### src/rtl/neuron_clk_divider_pkg.sv
// neuron_clk_pkg: shared widths, defaults and tap offsets for the neuron clock divider
package neuron_clk_pkg;
    localparam int HALF_CNT_W      = 18;
    localparam int NN_DEFAULT      = 8;
    localparam int SIM_BIT_OFS     = 1;
    localparam int SPINDLE_BIT_OFS = 3;

    function automatic int cnt_w(input int nn);
        return nn + 3;
    endfunction
endpackage

### src/rtl/neuron_clk_divider_if.sv
// neuron_clk_divider_if: half-period control and generated clocks/counter
//   half_cnt           half period in rawclk cycles minus one (master -> slave)
//   clk_out1           neuron clock
//   clk_out2           sim clock (counter bit NN-1)
//   clk_out3           spindle clock (counter bit NN-3)
//   int_neuron_cnt_out neuron-cycle counter, NN+3 bits
interface neuron_clk_divider_if
    import neuron_clk_pkg::*;
#(
    parameter int NN = NN_DEFAULT
);
    logic [HALF_CNT_W-1:0] half_cnt;
    logic                  clk_out1;
    logic                  clk_out2;
    logic                  clk_out3;
    logic [cnt_w(NN)-1:0]  int_neuron_cnt_out;

    modport master (
        output half_cnt,
        input  clk_out1, clk_out2, clk_out3, int_neuron_cnt_out
    );

    modport slave (
        input  half_cnt,
        output clk_out1, clk_out2, clk_out3, int_neuron_cnt_out
    );
endinterface

### src/rtl/neuron_clk_divider_half_period_divider.sv
// half_period_divider: divides clk by 2*(half_cnt+1), 50% duty, with rise strobe
//   clk        input  rawclk domain clock
//   rst        input  asynchronous active-high reset
//   half_cnt_i input  half period in clk cycles minus one
//   clk_o      output divided clock, registered
//   rise_o     output high in the cycle whose clock edge takes clk_o 0->1
// Optional macro NEURON_CLK_DIVIDER_HALF_CNT_LATCH_EN: half_cnt_i is held in a
// shadow register reloaded on each toggle, so changes land on half-period
// boundaries only.
module half_period_divider
    import neuron_clk_pkg::*;
(
    input  logic                  clk,
    input  logic                  rst,
    input  logic [HALF_CNT_W-1:0] half_cnt_i,
    output logic                  clk_o,
    output logic                  rise_o
);
    logic [HALF_CNT_W-1:0] div_q, div_d, lim;
    logic                  clk_q, clk_d, tc;

`ifdef NEURON_CLK_DIVIDER_HALF_CNT_LATCH_EN
    logic [HALF_CNT_W-1:0] shadow_q, shadow_d;
    assign lim      = shadow_q;
    assign shadow_d = tc ? half_cnt_i : shadow_q;
    always_ff @(posedge clk or posedge rst) begin
        if (rst) shadow_q <= half_cnt_i;
        else     shadow_q <= shadow_d;
    end
`else
    assign lim = half_cnt_i;
`endif

    // >= so a limit lowered below the running count terminates on the next edge
    assign tc     = div_q >= lim;
    assign div_d  = tc ? '0 : div_q + 1'b1;
    assign clk_d  = clk_q ^ tc;
    assign rise_o = tc & ~clk_q;
    assign clk_o  = clk_q;

    always_ff @(posedge clk or posedge rst) begin
        if (rst) begin
            div_q <= '0;
            clk_q <= 1'b0;
        end else begin
            div_q <= div_d;
            clk_q <= clk_d;
        end
    end
endmodule

### src/rtl/neuron_clk_divider.sv
// neuron_clk_divider: neuron/sim/spindle clock generator with neuron-cycle counter
//   rawclk input  sole clock
//   reset  input  asynchronous active-high reset
//   bus    slave  half_cnt in; clk_out1..3 and int_neuron_cnt_out out
// Optional macro NEURON_CLK_DIVIDER_HALF_CNT_LATCH_EN (see half_period_divider).
module neuron_clk_divider
    import neuron_clk_pkg::*;
#(
    parameter int NN = NN_DEFAULT
)(
    input  logic                 rawclk,
    input  logic                 reset,
    neuron_clk_divider_if.slave  bus
);
    localparam int CW = cnt_w(NN);

    if (NN < 3) begin : g_nn_check
        $error("neuron_clk_divider: NN must be >= 3");
    end

    logic          rise;
    logic [CW-1:0] cnt_q, cnt_d;

    half_period_divider u_div (
        .clk        (rawclk),
        .rst        (reset),
        .half_cnt_i (bus.half_cnt),
        .clk_o      (bus.clk_out1),
        .rise_o     (rise)
    );

    // counter steps on the same edge clk_out1 rises; wraps silently
    assign cnt_d = rise ? cnt_q + 1'b1 : cnt_q;

    always_ff @(posedge rawclk or posedge reset) begin
        if (reset) cnt_q <= '0;
        else       cnt_q <= cnt_d;
    end

    assign bus.int_neuron_cnt_out = cnt_q;
    assign bus.clk_out2           = cnt_q[NN-SIM_BIT_OFS];
    assign bus.clk_out3           = cnt_q[NN-SPINDLE_BIT_OFS];
endmodule

### src/flat_wrapper.sv
// flat-port wrapper written by rule: the top's interface ports become plain ports
module neuron_clk_divider_flat import neuron_clk_pkg::*;
#(
    parameter int NN = NN_DEFAULT
)
  (rawclk, reset, bus_half_cnt, bus_clk_out1, bus_clk_out2, bus_clk_out3, bus_int_neuron_cnt_out);
  neuron_clk_divider_if #(.NN(NN)) bus_i ();
  input  logic rawclk;
  input  logic reset;
  input wire logic [$bits(bus_i.half_cnt)-1:0] bus_half_cnt;
  output wire logic [$bits(bus_i.clk_out1)-1:0] bus_clk_out1;
  output wire logic [$bits(bus_i.clk_out2)-1:0] bus_clk_out2;
  output wire logic [$bits(bus_i.clk_out3)-1:0] bus_clk_out3;
  output wire logic [$bits(bus_i.int_neuron_cnt_out)-1:0] bus_int_neuron_cnt_out;
  assign bus_i.half_cnt = bus_half_cnt;
  assign bus_clk_out1 = bus_i.clk_out1;
  assign bus_clk_out2 = bus_i.clk_out2;
  assign bus_clk_out3 = bus_i.clk_out3;
  assign bus_int_neuron_cnt_out = bus_i.int_neuron_cnt_out;
  neuron_clk_divider #(.NN(NN)) u_core (.rawclk(rawclk), .reset(reset), .bus(bus_i));
endmodule
### config.mk
export PLATFORM = ihp-sg13g2
export DESIGN_NAME = neuron_clk_divider_flat
export DESIGN_NICKNAME = d
export VERILOG_FILES = /design/src/rtl/neuron_clk_divider_pkg.sv /design/src/rtl/neuron_clk_divider_if.sv /design/src/rtl/neuron_clk_divider_half_period_divider.sv /design/src/rtl/neuron_clk_divider.sv /design/src/flat_wrapper.sv
export SDC_FILE = /design/constraint.sdc
export NUM_CORES = 1
export LEC_CHECK = 0
export BUFFER_PORTS_ARGS = -buffer_cell sg13g2_buf_2
export CORE_MARGIN = 30
export CORE_UTILIZATION = 50
export DETAILED_ROUTE_END_ITERATION = 10
export GPL_TIMING_DRIVEN = 0
export HOLD_SLACK_MARGIN = 0.03
export PLACE_DENSITY = 0.83
export SLEW_MARGIN = 15
export SYNTH_ARGS = -nofsm -noshare
export SYNTH_HDL_FRONTEND = slang
export SYNTH_HIERARCHICAL = 1
export SYNTH_SLANG_ARGS = --single-unit
export TNS_END_PERCENT = 20
### constraint.sdc
create_clock -name rawclk -period 2.3 [get_ports rawclk]
set_clock_uncertainty 0.1 [all_clocks]
set_input_delay 0.115 -clock rawclk [delete_from_list [all_inputs] [get_ports rawclk]]
set_output_delay 0.115 -clock rawclk [all_outputs]
set_load 0.005 [all_outputs]
==> results.toml, run 1 <==
[clocking]
cts_buffers = 9
clkLatencyLatePin_ps = 210
postCtsHoldBufs = 0
cts_num_sinks = 30
clock_path_buffers = 2
cts_resized = 0
cts_tree = "done"
path_clk_slew_ps = 40
post-cts-setup-buffers = 0
htreeDepth = 3
clockRootBuffer = "buf_4"

[pwr]
p_sw_uw = 383
clockPowerShare = 0.161
p_per_area_mw_per_mm2 = 462
pwr-share-seq = 0.635
netSwitchingFraction = 0.234
intPower_mw = 1.25
combPwrFrac = 0.205
p_leak_nw = 158
peakVddDrop_mv = 3.04

[critical_path]
end_kind = "flop"
start_kind = "flop"
rrSetupSlack_ps = 290
timing.rr.end = "u_core/bus.int_neuron_cnt_out[10]"
r2r_cells = 11
critical_path.max_fanout = 5
arrival_ps = 2000
required_ps = 2300
timing.rr.start = "u_core/u_div/div_q[6]"
worstSetupPathType = "flop to flop"

[synth]
synth_flop_cell = "dfrbpq_1"
synth_cells = 185
syn_area_mm2 = 0.00304
ys_types = 26
synth_seq_cells = 30
syn-mean-instance-area_um2 = 16.4
yosysWarnings = 5
seq_area_frac_synth = 0.484
syn_nets = 205

[global_routing]
gr-total-overflow = 0
grt_pass1_vias = 1426
grt_pass1_wl_um = 8870
grt_use_total = 0.0415
grt_max_degree = 9
grt_antenna_before_repair = 0

[routing]
dr.pass1.iters = 4
final_antenna_net_count = 0
vias = 1372
wl_per_cell_um = 23.2
first_iter_violations = 59
wl_um = 5500
vias_per_cell = 5.79
drc_errors = 0

[sta]
tns_ps = 0
slew_headroom = 0.888
grt_setup_unrepaired = "no"
finalMaxSlewViolations = 0
period_needed_ps = 2010
drv_fanout = 0
setup_viol = 0
fmax_ghz = 0.498
finalCritPeriodShare = 0.873
worst_pin_slew_ps = 280
final_hold_viol_count = 0

[layout]
antennaDiodeCount = 0
fillCellCount = 326
drive_gt1_frac = 0.198
instances_no_fill = 237
area_growth_pct = 16.7
fin_nets = 257

[floorplan]
initial_core_util = 0.520
die_area_mm2 = 0.0190
die_w_um = 138
num_rows = 20
ios = 34
tap_cells = 0
die_height_um = 138
core_mm2 = 0.00584

[run_status]
outcome = "finished, final reports clean"

[placement]
io_buffers = 33
gp_congestion = 0.503
dpl.hpwl_um = 4500
dp.cells = 224

[worst_hold_path]
min_path_type = "input port to asynchronous set/reset pin"

[flow_run]
max_cap_violations = 0
[cell families after synthesis]
family	after synthesis	share of synthesized area
XOR/XNOR	31	0.148
AND/OR/NAND/NOR	90	0.272
buffers and inverters	14	0.0275
flip-flops	30	0.484
AO/OA/AOI/OAI	20	0.0687
[metrics by stage]
step	worst slack, ps	hold slack (ps)	utilization	area [um^2]	power [mW]
final	293	96.6	0.607	3540	1.64
after global routing	85.7	96.3	0.607	3540	1.72
after CTS	167	82.6	0.603	3520	1.64
after detailed placement	186	169	0.579	3380	1.38
after global placement	68.9	165	0.571	3340	1.36
after floorplan	395	163	-	3040	1.26
[power by group through the flow]
stage	clock network, mW	registers [mW]	logic [mW]
6_report	0.263	1.04	0.335
5_1_grt	0.292	1.06	0.374
4_1_cts	0.269	1.04	0.337
3_5_place_dp	0	1.05	0.334
3_3_place_gp	0	1.04	0.315
2_1_floorplan	0	1.02	0.248
[flip-flops by register name, summed over array words and instances (netlist names)]
signal / flops
u_core/u_div/clk_o: 1
u_core/u_div/div_q: 18
u_core/bus.int_neuron_cnt_out: 11
[how the worst max path moves through the flow]
stage / from / to / slack [ps] / cells past startpoint
final: u_core/u_div/div_q[6] / u_core/bus.int_neuron_cnt_out[10] / 290 / 11
after global routing: u_core/u_div/div_q[6] / u_core/bus.int_neuron_cnt_out[10] / 90 / 11
after CTS: u_core/u_div/div_q[6] / u_core/bus.int_neuron_cnt_out[10] / 170 / 10
after detailed placement: u_core/u_div/div_q[6] / u_core/bus.int_neuron_cnt_out[10] / 190 / 10
after global placement: u_core/u_div/div_q[6] / u_core/bus.int_neuron_cnt_out[10] / 70 / 10
after floorplan: u_core/u_div/div_q[6] / u_core/bus.int_neuron_cnt_out[10] / 390 / 10
[synthesized netlist by cell type, types with 2 or more instances]
master	instances	area [um^2]
xor2_1	11	160
o21ai_1	6	54.4
a221oi_1	4	58.1
inv_1	10	54.4
nor3_1	2	18.1
a21oi_1	8	72.6
xnor2_1	20	290
nor2_1	20	145
nand3_1	7	63.5
nand2b_1	13	118
nand2_1	10	72.6
dfrbpq_1	30	1470
buf_1	4	29.0
nand4_1	6	65.3
nor4_1	2	21.8
nor2b_1	17	154
and4_1	3	43.5
and2_1	4	36.3
[critical path, stage by stage (launching register included)]
cell and delay [ps]:
dfrbpq_1 240, xnor2_1 120, nand4_1 120, nor4_1 160, nand3_1 120, a22oi_1 110
buf_1 140, nor2b_1 230, nand4_1 160, buf_4 120, nor4_2 140, xor2_1 120
[area by class of cell]
class / instances / area, um^2 / area share
clock inverter: 2 / 10.9 / 0.00307
timing repair buffer: 41 / 365 / 0.103
sequential: 30 / 1470 / 0.415
buffer: 4 / 29.0 / 0.00819
multi-input combinational: 141 / 1480 / 0.419
inverter: 10 / 54.4 / 0.0154
clock buffer: 9 / 131 / 0.0369
[per-layer routing]
layer   part of all wire  wire length [um]  vias to the layer above  global-route usage
Metal2              0.51              2790                      592               0.101
Metal5                 0                 0                        -                   0
Metal3              0.47              2570                       35              0.0682
Metal1                 -                 -                      745                   -
Metal4             0.025               139                        0            0.000469
[cells in the final DEF (no fill, tap or decap), types with 8 or more instances in the layout]
cell	instances
xor2_1	11
xnor2_1	20
buf_1	11
nand2_1	10
nor2_1	20
buf_4	10
a21oi_1	8
nor2b_1	17
nand2b_1	13
inv_1	12
buf_2	33
dfrbpq_1	30
(Power assumes the default switching activity.)
==> run 2: changes to the inputs <==
CORE_MARGIN = unset   (was 30)
RECOVER_POWER = 100   (was unset)
==> results.toml, run 2 (same netlist as run 1, synthesis figures left out) <==
[run_status]
outcome = "finished, final reports clean"

[floorplan]
die_height_um = 113
core_mm2 = 0.00584
initial_core_util = 0.520
tap_cells = 0
die_area_mm2 = 0.0128
ios = 34
num_rows = 20
die_w_um = 113

[pwr]
p_leak_nw = 161
pwr-share-seq = 0.640
clockPowerShare = 0.160
p_total_mw = 1.62
peakVddDrop_mv = 3.26
p_per_area_mw_per_mm2 = 464
netSwitchingFraction = 0.232
intPower_mw = 1.25
combPwrFrac = 0.200
p_sw_uw = 376

[global_routing]
grt_antenna_before_repair = 0
grt_use_total = 0.0569
grt_pass1_vias = 1399
grt_max_degree = 9
gr-total-overflow = 0
grt_pass1_wl_um = 7930

[layout]
drive_gt1_frac = 0.132
area_growth_pct = 15.1
final_cell_mix = "dfrbpq_1 (30), buf_1 (25), nor2_1 (20), xnor2_1 (20), buf_2 (18)"
fin_area_mm2 = 0.00349
regMostFlops = "u_core/u_div/div_q"
utilization = 0.598
largest_register_ffs = 18
antennaDiodeCount = 0
fin_nets = 255
layout_commonest_cell = "dfrbpq_1"
fillCellCount = 319

[routing]
final_antenna_net_count = 0
drc_errors = 0
wl_per_cell_um = 20.9
dr.pass1.iters = 4
wl_um = 4900
vias = 1334
vias_per_cell = 5.68
first_iter_violations = 37

[clocking]
cts_buffers = 9
cts_tree = "done"
clockRootBuffer = "buf_4"
cts_resized = 0
htreeDepth = 3
postCtsHoldBufs = 0
clkLatencyLatePin_ps = 210
clock_path_buffers = 2
post-cts-setup-buffers = 0
cts_num_sinks = 30
path_clk_slew_ps = 40

[sta]
tns_ps = 0
fin_hold_ws_ps = 84.1
final_hold_viol_count = 0
drv_fanout = 0
finalCritPeriodShare = 0.930
fmax_ghz = 0.468
grt_setup_unrepaired = "no"
setup_viol = 0
period_needed_ps = 2140
worst_pin_slew_ps = 320
slew_headroom = 0.872
finalMaxSlewViolations = 0

[critical_path]
start_kind = "flop"
cpMaxStageDelayCell = "nand4_1"
arrival_ps = 2130
slowest_delay_ps = 340
worstPathCellList = "xnor2_1 -> nand4_1 -> nor4_1 -> nand3_1 -> a22oi_1 -> buf_1 -> nor2b_1 -> nand4_1 -> nor4_2 -> xor2_1"
crit_path_frequent_cell = "nand4_1"
critical_path.max_fanout = 5
end_kind = "flop"
worstSetupPathType = "flop to flop"
required_ps = 2290

[placement]
dpl.hpwl_um = 3980
io_buffers = 33
dpl_cell_area_mm2 = 0.00338
gp_congestion = 0.510

[worst_hold_path]
min_path_type = "input port to asynchronous set/reset pin"

[flow_run]
max_cap_violations = 0
## run 2: changes by cell type in the layout (fill, tap and decap cells not counted), sizes merged
cell	change
buf	-2
## run 2: power by group through the flow
| stage | sequential [mW] | clock, mW | combinational [mW] |
|---|---|---|---|
| floorplan | 1.02 | 0 | 0.248 |
| global placement | 1.04 | 0 | 0.313 |
| detailed placement | 1.04 | 0 | 0.333 |
| CTS | 1.04 | 0.268 | 0.334 |
| global route | 1.06 | 0.289 | 0.367 |
| finish | 1.04 | 0.259 | 0.325 |
## run 2: critical path, delay by kind of cell (launching register included)
family                 cells  cell delay (ps)
XOR/XNOR                   2              240
AND/OR/NAND/NOR            6             1160
flip-flops                 1              240
AO/OA/AOI/OAI              1              140
buffers and inverters      1              150
## run 2: per-stage QoR
step / setup WS, ps / std cells
after floorplan: 395 / 185
after global placement: 64.6 / 218
after detailed placement: 206 / 224
after CTS: 175 / 235
after global routing: 8.11 / 235
final: 162 / 235
## run 2: area by class of cell
cell class	instances	area (um^2)	area share
buffer	4	29.0	0.00831
clock buffer	9	131	0.0374
clock inverter	2	10.9	0.00312
inverter	10	54.4	0.0156
multi-input combinational	141	1480	0.425
sequential	30	1470	0.421
timing repair buffer	39	316	0.0903
## run 2: final timing paths
check | endpoint | from | slack, ps | cells past startpoint
hold reg to reg | u_core/bus.int_neuron_cnt_out[10] | u_core/bus.int_neuron_cnt_out[10] | 180 | 1
setup reg to reg | u_core/bus.int_neuron_cnt_out[10] | u_core/u_div/div_q[6] | 160 | 10
min in group rawclk | u_core/bus.int_neuron_cnt_out[10] | u_core/bus.int_neuron_cnt_out[10] | 180 | 1
hold / removal | u_core/bus.int_neuron_cnt_out[7] | reset | 80 | 2
setup / recovery | u_core/bus.int_neuron_cnt_out[10] | u_core/u_div/div_q[6] | 160 | 10
max in group asynchronous | u_core/u_div/div_q[3] | reset | 1520 | 4
## run 2: per-layer routing
metal,track usage,routed length [um],up-vias
Metal1,-,-,742
Metal2,0.138,2610,582
Metal3,0.0947,2240,10
Metal4,0,49,0
Metal5,0,0,-
==> run 3: changes to the inputs <==
clock period = 2.51 ns   (was 2.3 ns; I/O delays follow)
==> results.toml, run 3 (same netlist as run 1, synthesis figures left out) <==
[floorplan]
core_mm2 = 0.00584
tap_cells = 0
die_area_mm2 = 0.0128
initial_core_util = 0.520
die_height_um = 113
num_rows = 20
ios = 34
die_w_um = 113

[global_routing]
grt_pass1_wl_um = 7930
grt_antenna_before_repair = 0
grt_use_total = 0.0569
grt_max_degree = 9
grt_pass1_vias = 1399
gr-total-overflow = 0

[sta]
tns_ps = 0
slew_headroom = 0.885
worst_pin_slew_ps = 290
fmax_ghz = 0.462
final_hold_viol_count = 0
setup_viol = 0
finalCritPeriodShare = 0.862
grt_setup_unrepaired = "no"
drv_fanout = 0
finalMaxSlewViolations = 0
fin_hold_ws_ps = 94.7
period_needed_ps = 2160

[clocking]
cts_buffers = 9
clockRootBuffer = "buf_4"
clkLatencyLatePin_ps = 210
htreeDepth = 3
postCtsHoldBufs = 0
cts_tree = "done"
post-cts-setup-buffers = 0
cts_resized = 0
path_clk_slew_ps = 40
clock_path_buffers = 2
cts_num_sinks = 30

[layout]
utilization = 0.596
fillCellCount = 321
instances_no_fill = 235
drive_gt1_frac = 0.128
fin_nets = 255
regMostFlops = "u_core/u_div/div_q"
final_cell_mix = "dfrbpq_1 (30), buf_1 (25), nor2_1 (20), xnor2_1 (20), buf_2 (18)"
largest_register_ffs = 18
area_growth_pct = 14.7
antennaDiodeCount = 0
layout_commonest_cell = "dfrbpq_1"

[critical_path]
crit_start = "u_core/u_div/div_q[6]"
slowest_delay_ps = 310
end_kind = "flop"
worstPathCellList = "xnor2_1 -> nand4_1 -> nor4_1 -> nand3_1 -> a22oi_1 -> buf_1 -> nor2b_1 -> nand4_1 -> nor4_1 -> xor2_1"
cpLargestDelayFamily = "simple AND/OR/NAND/NOR gates"
arrival_ps = 2150
start_kind = "flop"
worstSetupPathType = "flop to flop"
cpMaxStageDelayCell = "nand4_1"
required_ps = 2500
critical_path.max_fanout = 5
crit_buf_inv = 1
timing.rr.start = "u_core/u_div/div_q[6]"

[flow_run]
max_cap_violations = 0

[pwr]
p_leak_nw = 162
p_total_mw = 1.49
p_per_area_mw_per_mm2 = 426
peakVddDrop_mv = 2.99

[placement]
dp.cells = 224
gp_congestion = 0.510
dpl.hpwl_um = 3980
io_buffers = 33

[run_status]
outcome = "finished, final reports clean"

[routing]
dr.pass1.iters = 4
final_antenna_net_count = 0
wl_per_cell_um = 20.9
wl_um = 4900
vias_per_cell = 5.68
first_iter_violations = 38
vias = 1334
drc_errors = 0

[worst_hold_path]
min_path_type = "input port to asynchronous set/reset pin"
## run 3: per-stage QoR
step	instance area [um^2]	setup slack [ps]
6_report	3480	346
5_1_grt	3480	186
4_1_cts	3520	385
3_5_place_dp	3380	416
3_3_place_gp	3340	275
2_1_floorplan	3040	605
## run 3: path summary, 6_finish.rpt
check	endpoint	slack, ps	cells past startpoint
setup / recovery	u_core/bus.int_neuron_cnt_out[10]	350	10
min in group rawclk	u_core/bus.int_neuron_cnt_out[10]	180	1
setup reg to reg	u_core/bus.int_neuron_cnt_out[10]	350	10
hold / removal	u_core/bus.int_neuron_cnt_out[7]	90	2
hold reg to reg	u_core/bus.int_neuron_cnt_out[10]	180	1
max in group asynchronous	u_core/u_div/div_q[3]	1720	4
## run 3: layer usage
layer   wire [um]  share of wire  vias to the layer above  track usage
Metal1          -              -                      742            -
Metal2       2610           0.53                      582        0.138
Metal3       2240           0.46                       10       0.0947
Metal4         49          0.010                        0            0
Metal5          0              0                        -            0
## run 3: layout make-up
type / instances / area, um^2 / area share
multi-input cells: 141 / 1470 / 0.423
flip-flops and latches: 30 / 1470 / 0.422
repair buffers: 39 / 316 / 0.0906
clock buffers: 9 / 131 / 0.0375
inverters: 10 / 54.4 / 0.0156
plain buffers: 4 / 29.0 / 0.00833
clock inverters: 2 / 10.9 / 0.00312
## run 3: power breakdown
part / internal, mW / total [mW] / switching [mW]
registers: 0.842 / 0.951 / 0.108
clock network: 0.133 / 0.237 / 0.104
logic: 0.166 / 0.297 / 0.131
total: 1.14 / 1.49 / 0.344
## run 3: worst reg2reg max path: stages, from the launching register on
cell and delay, ps:
dfrbpq_1 240, xnor2_1 120, nand4_1 120, nor4_1 150
nand3_1 120, a22oi_1 140, buf_1 150, nor2b_1 230
nand4_1 310, nor4_1 240, xor2_1 140
